<file path="src/rtl/traffic_light_controller.sv">
`default_nettype none
// ============================================================================
// Module      : traffic_light_controller
// Description : Two-road traffic light Moore FSM paced by a 1 Hz enable tick.
//               Fixed six-phase cycle with main/side greens, shared yellow
//               and all-red clearance durations. Lamps decode from the state
//               register only. Optional pedestrian walk lamp during side
//               green is built only when TRAFFIC_PED_EN is defined.
// Revision    : 1.0 - initial release
// ============================================================================
module traffic_light_controller #(
    parameter int unsigned GREEN_MAIN_S = 10,
    parameter int unsigned GREEN_SIDE_S = 6,
    parameter int unsigned YELLOW_S     = 3,
    parameter int unsigned ALL_RED_S    = 1
) (
    input  logic       clk,
    input  logic       light_reset_n,
    input  logic       Hz1_enable,
    input  logic       ped_request,
    output logic       main_red,
    output logic       main_yellow,
    output logic       main_green,
    output logic       side_red,
    output logic       side_yellow,
    output logic       side_green,
    output logic       walk,
    output logic [2:0] state_out
);

    localparam logic [2:0] c_MAIN_GREEN  = 3'd0;
    localparam logic [2:0] c_MAIN_YELLOW = 3'd1;
    localparam logic [2:0] c_ALL_RED1    = 3'd2;
    localparam logic [2:0] c_SIDE_GREEN  = 3'd3;
    localparam logic [2:0] c_SIDE_YELLOW = 3'd4;
    localparam logic [2:0] c_ALL_RED2    = 3'd5;

    // A zero duration is promoted to one pulse so every phase is visible.
    localparam logic [7:0] c_DUR_MAIN   = (GREEN_MAIN_S == 0) ? 8'd1 : 8'(GREEN_MAIN_S);
    localparam logic [7:0] c_DUR_SIDE   = (GREEN_SIDE_S == 0) ? 8'd1 : 8'(GREEN_SIDE_S);
    localparam logic [7:0] c_DUR_YELLOW = (YELLOW_S     == 0) ? 8'd1 : 8'(YELLOW_S);
    localparam logic [7:0] c_DUR_ALLRED = (ALL_RED_S    == 0) ? 8'd1 : 8'(ALL_RED_S);

    logic [2:0] state_q;
    logic [2:0] state_d;
    logic [7:0] sec_cnt_q;
    logic [7:0] sec_cnt_d;
    logic [7:0] w_dur;
    logic [2:0] w_next;
    logic       w_legal;

    // State and phase counter; reset parks the controller in the final all-red.
    always_ff @(posedge clk or negedge light_reset_n) begin
        if (!light_reset_n) begin
            state_q   <= c_ALL_RED2;
            sec_cnt_q <= 8'd0;
        end else begin
            state_q   <= state_d;
            sec_cnt_q <= sec_cnt_d;
        end
    end

    // Next-state: advance the phase counter on each tick, move on at end of phase.
    always_comb begin
        w_dur     = c_DUR_ALLRED;
        w_next    = c_ALL_RED2;
        w_legal   = 1'b1;
        state_d   = state_q;
        sec_cnt_d = sec_cnt_q;
        case (state_q)
            c_MAIN_GREEN:  begin w_dur = c_DUR_MAIN;   w_next = c_MAIN_YELLOW; end
            c_MAIN_YELLOW: begin w_dur = c_DUR_YELLOW; w_next = c_ALL_RED1;    end
            c_ALL_RED1:    begin w_dur = c_DUR_ALLRED; w_next = c_SIDE_GREEN;  end
            c_SIDE_GREEN:  begin w_dur = c_DUR_SIDE;   w_next = c_SIDE_YELLOW; end
            c_SIDE_YELLOW: begin w_dur = c_DUR_YELLOW; w_next = c_ALL_RED2;    end
            c_ALL_RED2:    begin w_dur = c_DUR_ALLRED; w_next = c_MAIN_GREEN;  end
            default:       w_legal = 1'b0;
        endcase
        if (!w_legal) begin
            // Corrupted state recovers through a safe all-red phase.
            state_d   = c_ALL_RED2;
            sec_cnt_d = 8'd0;
        end else if (Hz1_enable) begin
            if (sec_cnt_q == (w_dur - 8'd1)) begin
                state_d   = w_next;
                sec_cnt_d = 8'd0;
            end else begin
                sec_cnt_d = sec_cnt_q + 8'd1;
            end
        end
    end

`ifdef TRAFFIC_PED_EN
    logic ped_pending_q;
    logic walk_active_q;
    logic w_enter_side;
    logic w_exit_side;

    assign w_enter_side = (state_q != c_SIDE_GREEN) && (state_d == c_SIDE_GREEN);
    assign w_exit_side  = (state_q == c_SIDE_GREEN) && (state_d != c_SIDE_GREEN);

    // Pedestrian request latch; consumed when side green begins.
    always_ff @(posedge clk or negedge light_reset_n) begin
        if (!light_reset_n) begin
            ped_pending_q <= 1'b0;
            walk_active_q <= 1'b0;
        end else begin
            if (w_enter_side) begin
                walk_active_q <= ped_pending_q | ped_request;
                ped_pending_q <= 1'b0;
            end else begin
                if (ped_request) begin
                    ped_pending_q <= 1'b1;
                end
                if (w_exit_side) begin
                    walk_active_q <= 1'b0;
                end
            end
        end
    end
`else
    logic w_unused_ped;
    assign w_unused_ped = ped_request;
`endif

    // Lamp decode from registered state: exactly one lamp per road.
    always_comb begin
        main_red    = 1'b1;
        main_yellow = 1'b0;
        main_green  = 1'b0;
        side_red    = 1'b1;
        side_yellow = 1'b0;
        side_green  = 1'b0;
        state_out   = state_q;
        case (state_q)
            c_MAIN_GREEN:  begin main_red = 1'b0; main_green  = 1'b1; end
            c_MAIN_YELLOW: begin main_red = 1'b0; main_yellow = 1'b1; end
            c_SIDE_GREEN:  begin side_red = 1'b0; side_green  = 1'b1; end
            c_SIDE_YELLOW: begin side_red = 1'b0; side_yellow = 1'b1; end
            default:       ;
        endcase
`ifdef TRAFFIC_PED_EN
        walk = walk_active_q & (state_q == c_SIDE_GREEN);
`else
        walk = 1'b0;
`endif
    end

endmodule
`default_nettype wire

</file>
<file path="config.mk">
export PLATFORM = asap7
export DESIGN_NAME = traffic_light_controller
export DESIGN_NICKNAME = d
export VERILOG_FILES = /design/src/rtl/traffic_light_controller.sv
export SDC_FILE = /design/constraint.sdc
export NUM_CORES = 1
export LEC_CHECK = 0
export BUFFER_PORTS_ARGS = -buffer_cell BUFx4_ASAP7_75t_R
export CORE_MARGIN = 1
export CORE_UTILIZATION = 30
export CORNER = WC
export CTS_CLUSTER_SIZE = 14
export DETAILED_ROUTE_END_ITERATION = 6
export GPL_ROUTABILITY_DRIVEN = 0
export HOLD_SLACK_MARGIN = 15.0
export PLACE_DENSITY = 0.54
export SKIP_LAST_GASP = 1
export SYNTH_ARGS = -nofsm -noshare
export SYNTH_HDL_FRONTEND = slang
export SYNTH_SLANG_ARGS = --single-unit
</file>
<file path="constraint.sdc">
# times in ps, capacitances in fF
create_clock -name clk -period 1165 [get_ports clk]
set_clock_uncertainty 20 [all_clocks]
set_input_delay 58.25 -clock clk [delete_from_list [all_inputs] [get_ports clk]]
set_output_delay 58.25 -clock clk [all_outputs]
set_load 0.5 [all_outputs]
</file>
==> results of run 1 <==
## placed cells by master, fill, tap and decap left out, types with 3 or more instances in the layout
cell | synthesis | layout
INVx1_ASAP7_75t_R | 8 | 8
NAND2x1_ASAP7_75t_R | 4 | 4
BUFx2_ASAP7_75t_R | 4 | 6
OA211x2_ASAP7_75t_R | 5 | 5
XOR2x2_ASAP7_75t_R | 4 | 4
DFFASRHQNx1_ASAP7_75t_R | 11 | 11
TIEHIx1_ASAP7_75t_R | 1 | 11
AND2x2_ASAP7_75t_R | 5 | 5
BUFx4_ASAP7_75t_R | 0 | 11
OAI21x1_ASAP7_75t_R | 4 | 4
OR5x1_ASAP7_75t_R | 3 | 3
AO21x1_ASAP7_75t_R | 4 | 4
NOR2x1_ASAP7_75t_R | 6 | 6
OR3x1_ASAP7_75t_R | 5 | 5
AND3x1_ASAP7_75t_R | 8 | 8
OR4x1_ASAP7_75t_R | 3 | 3
## synth_stat cells, types with 2 or more instances
cell,instances
DFFASRHQNx1_ASAP7_75t_R,11
AND3x1_ASAP7_75t_R,8
INVx1_ASAP7_75t_R,8
NOR2x1_ASAP7_75t_R,6
AND2x2_ASAP7_75t_R,5
OA211x2_ASAP7_75t_R,5
OR3x1_ASAP7_75t_R,5
AO21x1_ASAP7_75t_R,4
BUFx2_ASAP7_75t_R,4
NAND2x1_ASAP7_75t_R,4
OAI21x1_ASAP7_75t_R,4
XOR2x2_ASAP7_75t_R,4
OR4x1_ASAP7_75t_R,3
OR5x1_ASAP7_75t_R,3
AND4x1_ASAP7_75t_R,2
AO221x1_ASAP7_75t_R,2
AO32x1_ASAP7_75t_R,2
BUFx3_ASAP7_75t_R,2
BUFx6f_ASAP7_75t_R,2
NOR3x1_ASAP7_75t_R,2
OR2x2_ASAP7_75t_R,2
## worst reg2reg max path, stage delays in order (launching register included)
cell and delay, ps:
DFFASRHQNx1_ASAP7_75t_R 170, OR2x2_ASAP7_75t_R 86, AND2x4_ASAP7_75t_R 44, OR5x1_ASAP7_75t_R 81, XOR2x2_ASAP7_75t_R 55, AND2x2_ASAP7_75t_R 28
## power groups by stage
stage          logic, mW  clock network, mW  registers [mW]
5_1_grt           0.0329            0.00577          0.0218
3_3_place_gp      0.0310                  0          0.0214
2_1_floorplan     0.0333                  0          0.0166
6_report          0.0312            0.00557          0.0212
3_5_place_dp      0.0311                  0          0.0215
4_1_cts           0.0313            0.00561          0.0213
## cells by family after synthesis
| kind of cell | count (synthesis) | share of synthesized area [%] |
|---|---|---|
| compound gates | 20 | 18.2 |
| xor+xnor | 5 | 6.17 |
| buf+inv | 19 | 11.9 |
| flops | 11 | 31.5 |
| other cells | 2 | 0.662 |
| simple gates | 43 | 31.5 |
## layer usage
metal / share of wire [%] / GRT usage [%]
M2: 43 / 9.52
M3: 46 / 7.47
M4: 6.8 / 0.925
M5: 3.4 / 1.88
M6: 0 / 0
M7: 0 / 0
## worst max path at each step
stage,cells after the start,start,endpoint
2_1_floorplan,6,state_out[1],sec_cnt_q[4]
3_3_place_gp,5,state_out[1],sec_cnt_q[4]
3_5_place_dp,5,state_out[1],sec_cnt_q[4]
4_1_cts,5,state_out[1],sec_cnt_q[4]
5_1_grt,5,state_out[1],sec_cnt_q[4]
6_report,5,state_out[1],sec_cnt_q[4]
## registers in the layout, summed over array words and instances, names as in the netlist
signal and flops:
sec_cnt_q 8, state_out 3
## through the flow
| stage | total power, mW | area, um2 | cells |
|---|---|---|---|
| after floorplan | 0.0499 | 13.7 | 110 |
| after CTS | 0.0582 | 15.5 | 165 |
| after global routing | 0.0605 | 15.5 | 165 |
| final | 0.0579 | 15.5 | 165 |
| after detailed placement | 0.0526 | 15.0 | 159 |
| after global placement | 0.0525 | 15.0 | 159 |
## repair_timing
item,in CTS,in global routing
resized for setup,0,0
hold endpoints to repair,11,0
hold buffers,2,0
setup endpoints to repair,0,0
## layout make-up
cell class,instances,area (um2)
Multi-Input combinational cell,68,7.39
Inverter,9,0.437
Fill cell,222,27.2
Timing Repair Buffer,13,1.27
Tap cell,48,1.40
Tie cell,12,0.525
Sequential cell,11,4.17
Clock buffer,4,0.292
==> results list, run 1 <==
- Across all layers, the routed design uses 947 vias.
- After detailed routing, the M3 layer carries 108 um of wire.
- DIE AREA: 74.6 um2
- Outcome: finished, final reports clean
* Utilization after layout: 36.3%
* Crit path DAT: 523 ps
- Top area cells in the synthesized netlist: DFFASRHQNx1_ASAP7_75t_R (32%), AND3x1_ASAP7_75t_R (5.3%), XOR2x2_ASAP7_75t_R (4.9%), OA211x2_ASAP7_75t_R (4.4%), NOR2x1_ASAP7_75t_R (4.0%)
- Clock insertion delay at the later pin of the skew report: 59 ps
- Worst slew slack as a fraction of its limit: 37.1%
* Vias in the first global route: 853
- Synth unique cells: 33
* Worst-case register-to-register setup slack: 653 ps
- Combinational Power Share: 53.9%
- Buffers inserted during clock tree synthesis total 3.
* First-pass GRT wire length: 398 um
* Antenna-violating nets left: 0
- Of the total power, registers draw 36.5%.
- Counting every instance in the synthesized netlist gives 100.
- Critical path required time: 1176 ps
- Dividing the final minimum period by the clock period gives 43.9%.
* Number of flip-flops and latches in the synthesized netlist: 11
* Boundary pin count: 14
* Sum of buffers and inverters on the critical path: 0
* Synth area leader: DFFASRHQNx1_ASAP7_75t_R
- In this run the worst path has a maximum fanout of 15.
- Share of the yosys chip area belonging to registers: 31.5%
- The tool flagged a number of max-cap violations equal to 0.
- Post-detail-place hpwl: 183 um
- Number of hold violations in the final report: 0
- Prior to clock tree synthesis, the placed netlist has a worst setup slack of 657 ps.
- From synthesis to final layout, the design area changed by 17.1%.
- Slew @ Worst Pin: 201 ps
- For this run, the number of Yosys warnings is 1.
* Starting density of the core: 31.0%
* Worst-path clk slew: 31 ps
- The largest single stage delay on the critical path is 170 ps.
* Cells on worst reg2reg path: 5
- The worst setup path is captured at a register.
- Counting every sink on the clock net gives 11.
* Fraction of layout cells with a size suffix above 1: 32.5%
* Path class of the lowest-slack min-delay path: in2async
- For this design the total switching power over the nets is 0.0234 mW.
* Detailed-route wire length per cell: 1.42 um
* Final-report max-slew violation count: 0
- The setup path with the least slack is of type reg2reg.
* Mean instance size in the synthesized netlist: 0.132 um2
- Predominant post-synthesis flop cell: DFFASRHQNx1_ASAP7_75t_R
- Pin count of the biggest net entering global routing: 16
* Worst setup slack after layout: 653 ps
- Reg-to-reg startpoint: state_out[1]
* Portion of synthesized cell area occupied by the leading cell type: 31.5%
* Core box area: 42.7 um2
- The floorplan step set the die width to 8.64 um.
- CTS H-tree depth: 1
- For this block, wires on M2 add up to 101 um.
* Max Clk Rate: 1.95 GHz
- Kind of cell with the highest combined delay on the critical path: simple AND/OR/NAND/NOR gates
- The worst-case IR drop observed on VDD is 555 uV.
* Worst hold margin: 32.8 ps
- Number of buffers inserted by post-CTS setup repair: 0
- The floorplan has 24 rows.
- In the routed layout, each cell is associated on average with a via count of 5.74.
- Clock root buffer: BUFx2_ASAP7_75t_R
- M4 WL post-DR: 16 um
* Overflow after GRT: 0
- The worst path in the final design needs a cycle of 512 ps, including I/O delays and setup.
* Sw Share: 40.4%
* Overall fraction of global-route tracks in use: 4.05%
* Die span in y: 8.64 um
- Power density normalized to cell area: 3740 nW/um2
* # nets final: 122
* Post-synthesis instance area: 13.2 um2
- Total wire length after detailed routing: 234 um
* Leakage power: 148 nW
* First drt pass iteration count: 2
- Summed over all failing endpoints, the final setup total negative slack is 0 ps.
- List of cells traversed by the critical path: OR2x2, AND2x4, OR5x1, XOR2x2, AND2x2
- Internal power summed over all cells: 0.0344 mW
* Number of antenna repair diodes: 0
* Max Root-Sink Buffers: 2
* CTS tree: done
- The endpoint identified for the worst register-to-register timing path is sec_cnt_q[4].
- Port buffering added 11 buffers.
- DRC: 0
- After the first detailed-routing iteration, the DRC count stood at 10.
- On the critical path, the stage with the largest delay is an instance of DFFASRHQNx1_ASAP7_75t_R.
* Setup repair after global routing missed its margin: false
- Async set or reset register ratio after synthesis: 100%
* Proportion of power drawn by the clock network: 9.6%
* Crit start category: register
- Finish-stage setup viols: 0
Power figures use the tool's default switching activity.
==> inputs of run 2 (changes only) <==
Clock period 1165 ps to 500 ps, I/O delays scaled along.
==> results list, run 2 (synthesis results as in run 1) <==
- First drt pass iteration count: 4 (was 2)
- Highest-count cells in the layout ignoring fill and taps: BUFx2_ASAP7_75t_R (12), BUFx4_ASAP7_75t_R (11), DFFASRHQNx1_ASAP7_75t_R (11), TIEHIx1_ASAP7_75t_R (11) (was BUFx4_ASAP7_75t_R (11), DFFASRHQNx1_ASAP7_75t_R (11), TIEHIx1_ASAP7_75t_R (11), INVx1_ASAP7_75t_R (8), AND3x1_ASAP7_75t_R (8))
* Post-DR vias/cell: 5.67 (was 5.74)
- Worst slew slack as a fraction of its limit: 62.1% (was 37.1%)
- The switching fraction of total power was 40.6% (was 40.4%).
- The internal reg-to-reg setup slack came to 49 ps (was 653 ps).
- The top register by number of flip-flops is sec_cnt_q (unchanged).
- Pin count of the biggest net entering global routing: 12 (was 16)
* Net switching power figure: 0.0553 mW (was 0.0234 mW)
- The worst hold-check path type was in2async (unchanged).
* Proportion of power drawn by the clock network: 9.5% (was 9.6%)
- The library cell used most frequently in the layout, excluding fill and tap cells, is BUFx2_ASAP7_75t_R.
- The internal cell power came to 0.0809 mW (was 0.0344 mW).
- The final-layout setup total negative slack is 0 ps (unchanged).
* Power density normalized to cell area: 8560 nW/um2 (was 3740 nW/um2)
* Overflow after GRT: 0 (unchanged)
- Post-cts repair resize count: 0 (unchanged)
- Outcome: finished, final reports clean (unchanged)
- Part of the cycle the worst path needs: 90.2% (was 43.9%)
- The peak supply drop was 1030 uV (was 555 uV).
- Reg-to-reg startpoint: state_out[1] (unchanged)
- The residual DRC count was 0 (unchanged).
- Port buffer count: 11 (unchanged)
* Leakage power: 155 nW (was 148 nW)
- Boundary pin count: 14 (unchanged)
* Antenna-violating nets left: 0 (unchanged)
* Critical path class: reg2reg (unchanged)
- # rows: 24 (unchanged)
- The number of setup buffers added after CTS was 0 (unchanged).
- The maximum number of buffers from clock root to sink is 2 (unchanged).
- The final antenna diode count is 0 (unchanged).
- The CTS tree is done (unchanged).
- Number of hold violations in the final report: 0 (unchanged)
- Overall fraction of global-route tracks in use: 4.17% (was 4.05%)
- Die span in y: 8.64 um (unchanged)
- The upper clock frequency limit came to 2.22 GHz (was 1.95 GHz).
* Cells on worst reg2reg path: 6 (was 5)
* Iter 0 DRT Violations: 27 (was 10)
* Min Tclk post-route: 451 ps (was 512 ps)
- Largest driver fanout on the critical path: 8 (was 15)
* Crit path capture type: register (unchanged)
- The count of nets after finishing is 128 (was 122).
* Fillers: 240 (was 222)
* Slew @ Worst Pin: 121 ps (was 201 ps)
- Combinational Power Share: 57.9% (was 53.9%)
- Post-Place Setup Slack: 50.3 ps (was 657 ps)
* Vias in the first global route: 951 (was 853)
- The average wire length per cell after detail routing came to 1.40 um (was 1.42 um).
- Setup repair after global routing missed its margin: false (unchanged).
- Worst flop-to-flop path endpoint: state_out[2] (was sec_cnt_q[4])
- Total wire length after detailed routing: 240 um (was 234 um)
- Crit start category: register (unchanged)
- The first-pass GRT wire length came to 413 um (was 398 um).
* Clock root buffer: BUFx2_ASAP7_75t_R (unchanged)
- Final-report max-slew violation count: 0 (unchanged)
* Post-detail-place hpwl: 190 um (was 183 um)
* Worst-path clk slew: 32 ps (was 31 ps)
- The number of hold buffers added after cts is 4 (was 2).
- The final worst setup slack is 49.2 ps (was 653 ps).
- Horizontal die dimension: 8.64 um (unchanged)
- The area of the core came to 42.7 um2 (unchanged).
- Clock insertion delay at the later pin of the skew report: 59 ps (about the same)
- Number of flip-flops in the largest register: 8 (unchanged)
* Area growth syn-to-layout: 20.4% (was 17.1%)
* Start point of the critical path: state_out[1] (unchanged)
- Crit path DAT: 464 ps (was 523 ps)
* Total length of routed M3 wires: 115 um (was 108 um)
- The total number of vias came to 969 (was 947).
* Total of max-cap violations: 0 (unchanged)
- The M2 wire length is 97 um (was 101 um).
* Share of total power in sequential cells: 32.5% (was 36.5%)
- Finish-stage setup viols: 0 (unchanged)
- M4 WL post-DR: 19 um (was 16 um)
* CTS Buf Count: 3 (unchanged)
* Fraction of layout cells with a size suffix above 1: 35.8% (was 32.5%)
- Critical path required time: 513 ps (was 1176 ps)
* Starting density of the core: 31.0% (unchanged)
* DIE AREA: 74.6 um2 (unchanged)
- Number of clock sinks: 11 (unchanged)
- CTS H-tree depth: 1 (unchanged)
==> run 2: cell types whose count changed in the layout (fill, tap and decap cells not counted) <==
cell	delta
BUFx2_ASAP7_75t_R	+6
==> run 2: cell type report <==
| type | count | area (um2) | area share, % |
|---|---|---|---|
| clock buffer | 4 | 0.292 | 1.83 |
| inverter | 9 | 0.437 | 2.75 |
| multi-input combinational | 68 | 7.39 | 46.4 |
| sequential | 11 | 4.17 | 26.2 |
| tap | 48 | 1.40 | 8.79 |
| tie | 12 | 0.525 | 3.30 |
| timing repair buffer | 19 | 1.71 | 10.7 |
==> run 2: power groups by stage <==
stage                     Clock, mW  Sequential (mW)  Combinational (mW)
after CTS                    0.0133           0.0444              0.0797
after global routing         0.0140           0.0455              0.0835
after detailed placement          0           0.0449              0.0789
after floorplan                   0           0.0386              0.0775
after global placement            0           0.0450              0.0783
final                        0.0130           0.0444              0.0790
==> run 2: worst max-delay path by stage <==
stage	slack [ps]	endpoint
after CTS	50	state_out[2]
final	49	state_out[2]
after global placement	52	state_out[2]
after detailed placement	50	state_out[2]
after floorplan	64	sec_cnt_q[4]
after global routing	37	state_out[2]
==> run 2: metal layers <==
metal | global-route usage [%] | up-vias | share of wire (%)
M1 | - | 383 | -
M2 | 9.32 | 522 | 40
M3 | 8.22 | 57 | 48
M4 | 1.03 | 7 | 7.9
M5 | 1.65 | 0 | 2.9
M6 | 0 | 0 | 0
M7 | 0 | - | 0
==> run 2: critical path: stages, from the launching register on <==
cell and delay [ps]:
DFFASRHQNx1_ASAP7_75t_R 135, BUFx2_ASAP7_75t_R 69, OAI21x1_ASAP7_75t_R 18, AND3x1_ASAP7_75t_R 59, NOR3x1_ASAP7_75t_R 34, OR4x1_ASAP7_75t_R 69, AOI21x1_ASAP7_75t_R 20
==> run 2: per-stage QoR <==
stage          power (mW)  hold slack, ps  std cells  instance area (um2)  utilization [%]
3_5_place_dp        0.124            14.1        163                 15.3             35.9
4_1_cts             0.137            23.4        171                 15.9             37.3
2_1_floorplan       0.116           -37.8        110                 13.7                -
5_1_grt             0.143            22.9        171                 15.9             37.3
6_report            0.136            23.2        171                 15.9             37.3
3_3_place_gp        0.123            13.6        163                 15.3             35.9
==> inputs of run 3 (changes only) <==
Settings changed: ABC_CLOCK_PERIOD_IN_PS from default to 500, CORE_UTILIZATION 30 to 57, PLACE_DENSITY 0.54 to 0.85.
==> results list, run 3 (synthesis results as in run 1) <==
- Outcome: finished, final reports clean (unchanged).
* Detailed-route wire length per cell: 1.47 um (was 1.40 um)
- Fraction of layout cells with a size suffix above 1: 35.8% (unchanged)
- Worst-case register-to-register setup slack: 47 ps (was 49 ps)
* Port buffer count: 11 (unchanged)
- The final antenna diode count was 0 (unchanged).
* Starting density of the core: 60.6% (was 31.0%)
- Proportion of power drawn by the clock network: 9.6% (was 9.5%)
- Largest driver fanout on the critical path: 10 (was 8)
- Setup repair after global routing missed its margin: false (unchanged).
- CTS Buf Count: 3 (unchanged)
- The number of global-route vias before repair was 900 (was 951).
* Highest-count cells in the layout ignoring fill and taps: BUFx2_ASAP7_75t_R (11), BUFx4_ASAP7_75t_R (11), DFFASRHQNx1_ASAP7_75t_R (11), TIEHIx1_ASAP7_75t_R (11) (was BUFx2_ASAP7_75t_R (12), BUFx4_ASAP7_75t_R (11), DFFASRHQNx1_ASAP7_75t_R (11), TIEHIx1_ASAP7_75t_R (11))
- Cell area after placement: 15.0 um2 (was 15.3 um2)
- Number of clock sinks: 11 (unchanged)
- The category of the worst setup path capture point is a register (unchanged).
* Slew @ Worst Pin: 146 ps (was 121 ps)
- CTS tree: done (unchanged)
* Total of max-cap violations: 0 (unchanged)
* First drt pass iteration count: 2 (was 4)
- The first-pass GRT wire length was 393 um (was 413 um).
- Fillers: 112 (was 240)
* Overflow after GRT: 0 (unchanged)
- Critical path required time: 514 ps (was 513 ps)
- The number of cell instances on the worst register-to-register path is 5 (was 6).
- The per-cell via count in the routed design is 6.65 (was 5.67).
- Combinational Power Share: 57.5% (was 57.9%)
- The H-tree depth was 1 (unchanged).
- DRC: 0 (unchanged)
- The count of nets after finishing was 128 (unchanged).
- The detailed router's first-iteration violation count is 30 (was 27).
* Net switching power figure: 0.0556 mW (was 0.0553 mW)
- Crit path DAT: 468 ps (was 464 ps)
- The number of max-slew violations in the final report was 0 (unchanged).
- The leakage power summed over all cells is 158 nW (was 155 nW).
- DIE AREA: 46.5 um2 (was 74.6 um2)
- Crit start category: register (unchanged)
* Min Tclk post-route: 453 ps (was 451 ps)
- Area growth syn-to-layout: 17.9% (was 20.4%)
- The area of the core was 21.8 um2 (was 42.7 um2).
- Finish-stage setup viols: 0 (unchanged)
* # rows: 17 (was 24)
* Share of total power in sequential cells: 32.9% (was 32.5%)
- Critical path class: reg2reg (unchanged)
- Path class of the lowest-slack min-delay path: in2async (unchanged)
* Worst-path clk slew: 33 ps (was 32 ps)
- The number of endpoints with negative hold slack in the final report came to 0 (unchanged).
* Total wire length after detailed routing: 231 um (was 240 um)
- Post-detail-place hpwl: 172 um (was 190 um)
- Horizontal die dimension: 6.82 um (was 8.64 um)
* Clock root buffer: BUFx2_ASAP7_75t_R (unchanged)
- The floorplan die height is 6.82 um (was 8.64 um).
- The count of nets left with antenna violations after detail routing is 0 (unchanged).
- Post-cts repair resize count: 0 (unchanged)
* Power density normalized to cell area: 8780 nW/um2 (was 8560 nW/um2)
- Max Root-Sink Buffers: 2 (unchanged)
- The total global-route track usage is 6.87% (was 4.17%).
- Worst flop-to-flop path endpoint: state_out[2] (unchanged)
* Worst slew slack as a fraction of its limit: 54.4% (was 62.1%)
* Sw Share: 40.6% (about the same)
- Max Clk Rate: 2.21 GHz (was 2.22 GHz)
- The final-layout setup total negative slack was 0 ps (unchanged).
- The flip-flop count of the largest register after layout came to 8 (unchanged).
- The total number of vias was 1044 (was 969).
- The largest net degree at the start of global routing came to 13 (was 12).
- Boundary pin count: 14 (unchanged)
- The final non-filler cell area came to 15.6 um2 (was 15.9 um2).
* Part of the cycle the worst path needs: 90.7% (was 90.2%)
* Internal power summed over all cells: 0.0811 mW (was 0.0809 mW)
- The top register by number of flip-flops is sec_cnt_q (unchanged).
- Worst ir drop on vdd: 2960 uV (was 1030 uV)
- Reg-to-reg startpoint: state_out[0] (was state_out[1])
- The later-pin clock latency in the skew report was 60 ps (was 59 ps).
==> run 3: cell types whose count changed in the layout (fill, tap and decap cells not counted) <==
cell,previous run,this run
BUFx2_ASAP7_75t_R,12,11
BUFx6f_ASAP7_75t_R,0,1
==> run 3: final cells by class <==
class                      instances  area (um2)  share of cell area, %
clock buffer                       4       0.292                   1.87
inverter                           9       0.437                   2.81
multi-input combinational         68        7.39                   47.4
sequential                        11        4.17                   26.8
tap                               34       0.991                   6.36
tie                               12       0.525                   3.37
timing repair buffer              19        1.78                   11.4
==> run 3: worst max path at each step <==
stage,from,end,slack [ps],cells past startpoint
after floorplan,state_out[1],sec_cnt_q[4],64,6
after global routing,state_out[0],state_out[2],36,5
final,state_out[0],state_out[2],47,5
after global placement,state_out[0],state_out[2],53,5
after detailed placement,state_out[0],state_out[2],51,5
after CTS,state_out[0],state_out[2],50,5
==> run 3: routing by layer <==
metal	share of wire, %	up-vias	wire length, um	GRT usage (%)
M2	34	568	79	15.8
M1	-	383	-	-
M3	48	85	112	13.1
M7	0	-	0	0
M4	14	8	32	2.29
M5	2.6	0	6	2.73
M6	0	0	0	0
==> run 3: metrics by stage <==
stage | instances | power [mW] | util, % | hold slack (ps) | setup WS [ps]
after floorplan | 110 | 0.116 | - | -37.8 | 63.7
after global placement | 149 | 0.122 | 68.8 | 12.9 | 53.1
after detailed placement | 149 | 0.123 | 68.8 | 13.6 | 51.3
after CTS | 157 | 0.136 | 71.5 | 19.5 | 50.3
after global routing | 157 | 0.143 | 71.5 | 19.1 | 35.8
final | 157 | 0.137 | 71.5 | 21.4 | 46.6
==> run 3: power groups by stage <==
stage               registers (mW)  clock network [mW]  logic [mW]
finish                      0.0450              0.0131      0.0787
floorplan                   0.0386                   0      0.0775
global placement            0.0450                   0      0.0766
CTS                         0.0448              0.0133      0.0784
global route                0.0459              0.0142      0.0824
detailed placement          0.0453                   0      0.0776
==> run 3: what timing repair did <==
action	4_1_cts	5_1_grt
endpoints found under the hold margin	13	0
hold buffers	4	0
setup buffers	0	0
==> run 3: critical path, cell delays in order (launching register included) <==
cell,delay (ps)
DFFASRHQNx1_ASAP7_75t_R,148
AND3x2_ASAP7_75t_R,72
AND3x1_ASAP7_75t_R,55
NOR3x1_ASAP7_75t_R,38
OR4x1_ASAP7_75t_R,70
AOI21x1_ASAP7_75t_R,22
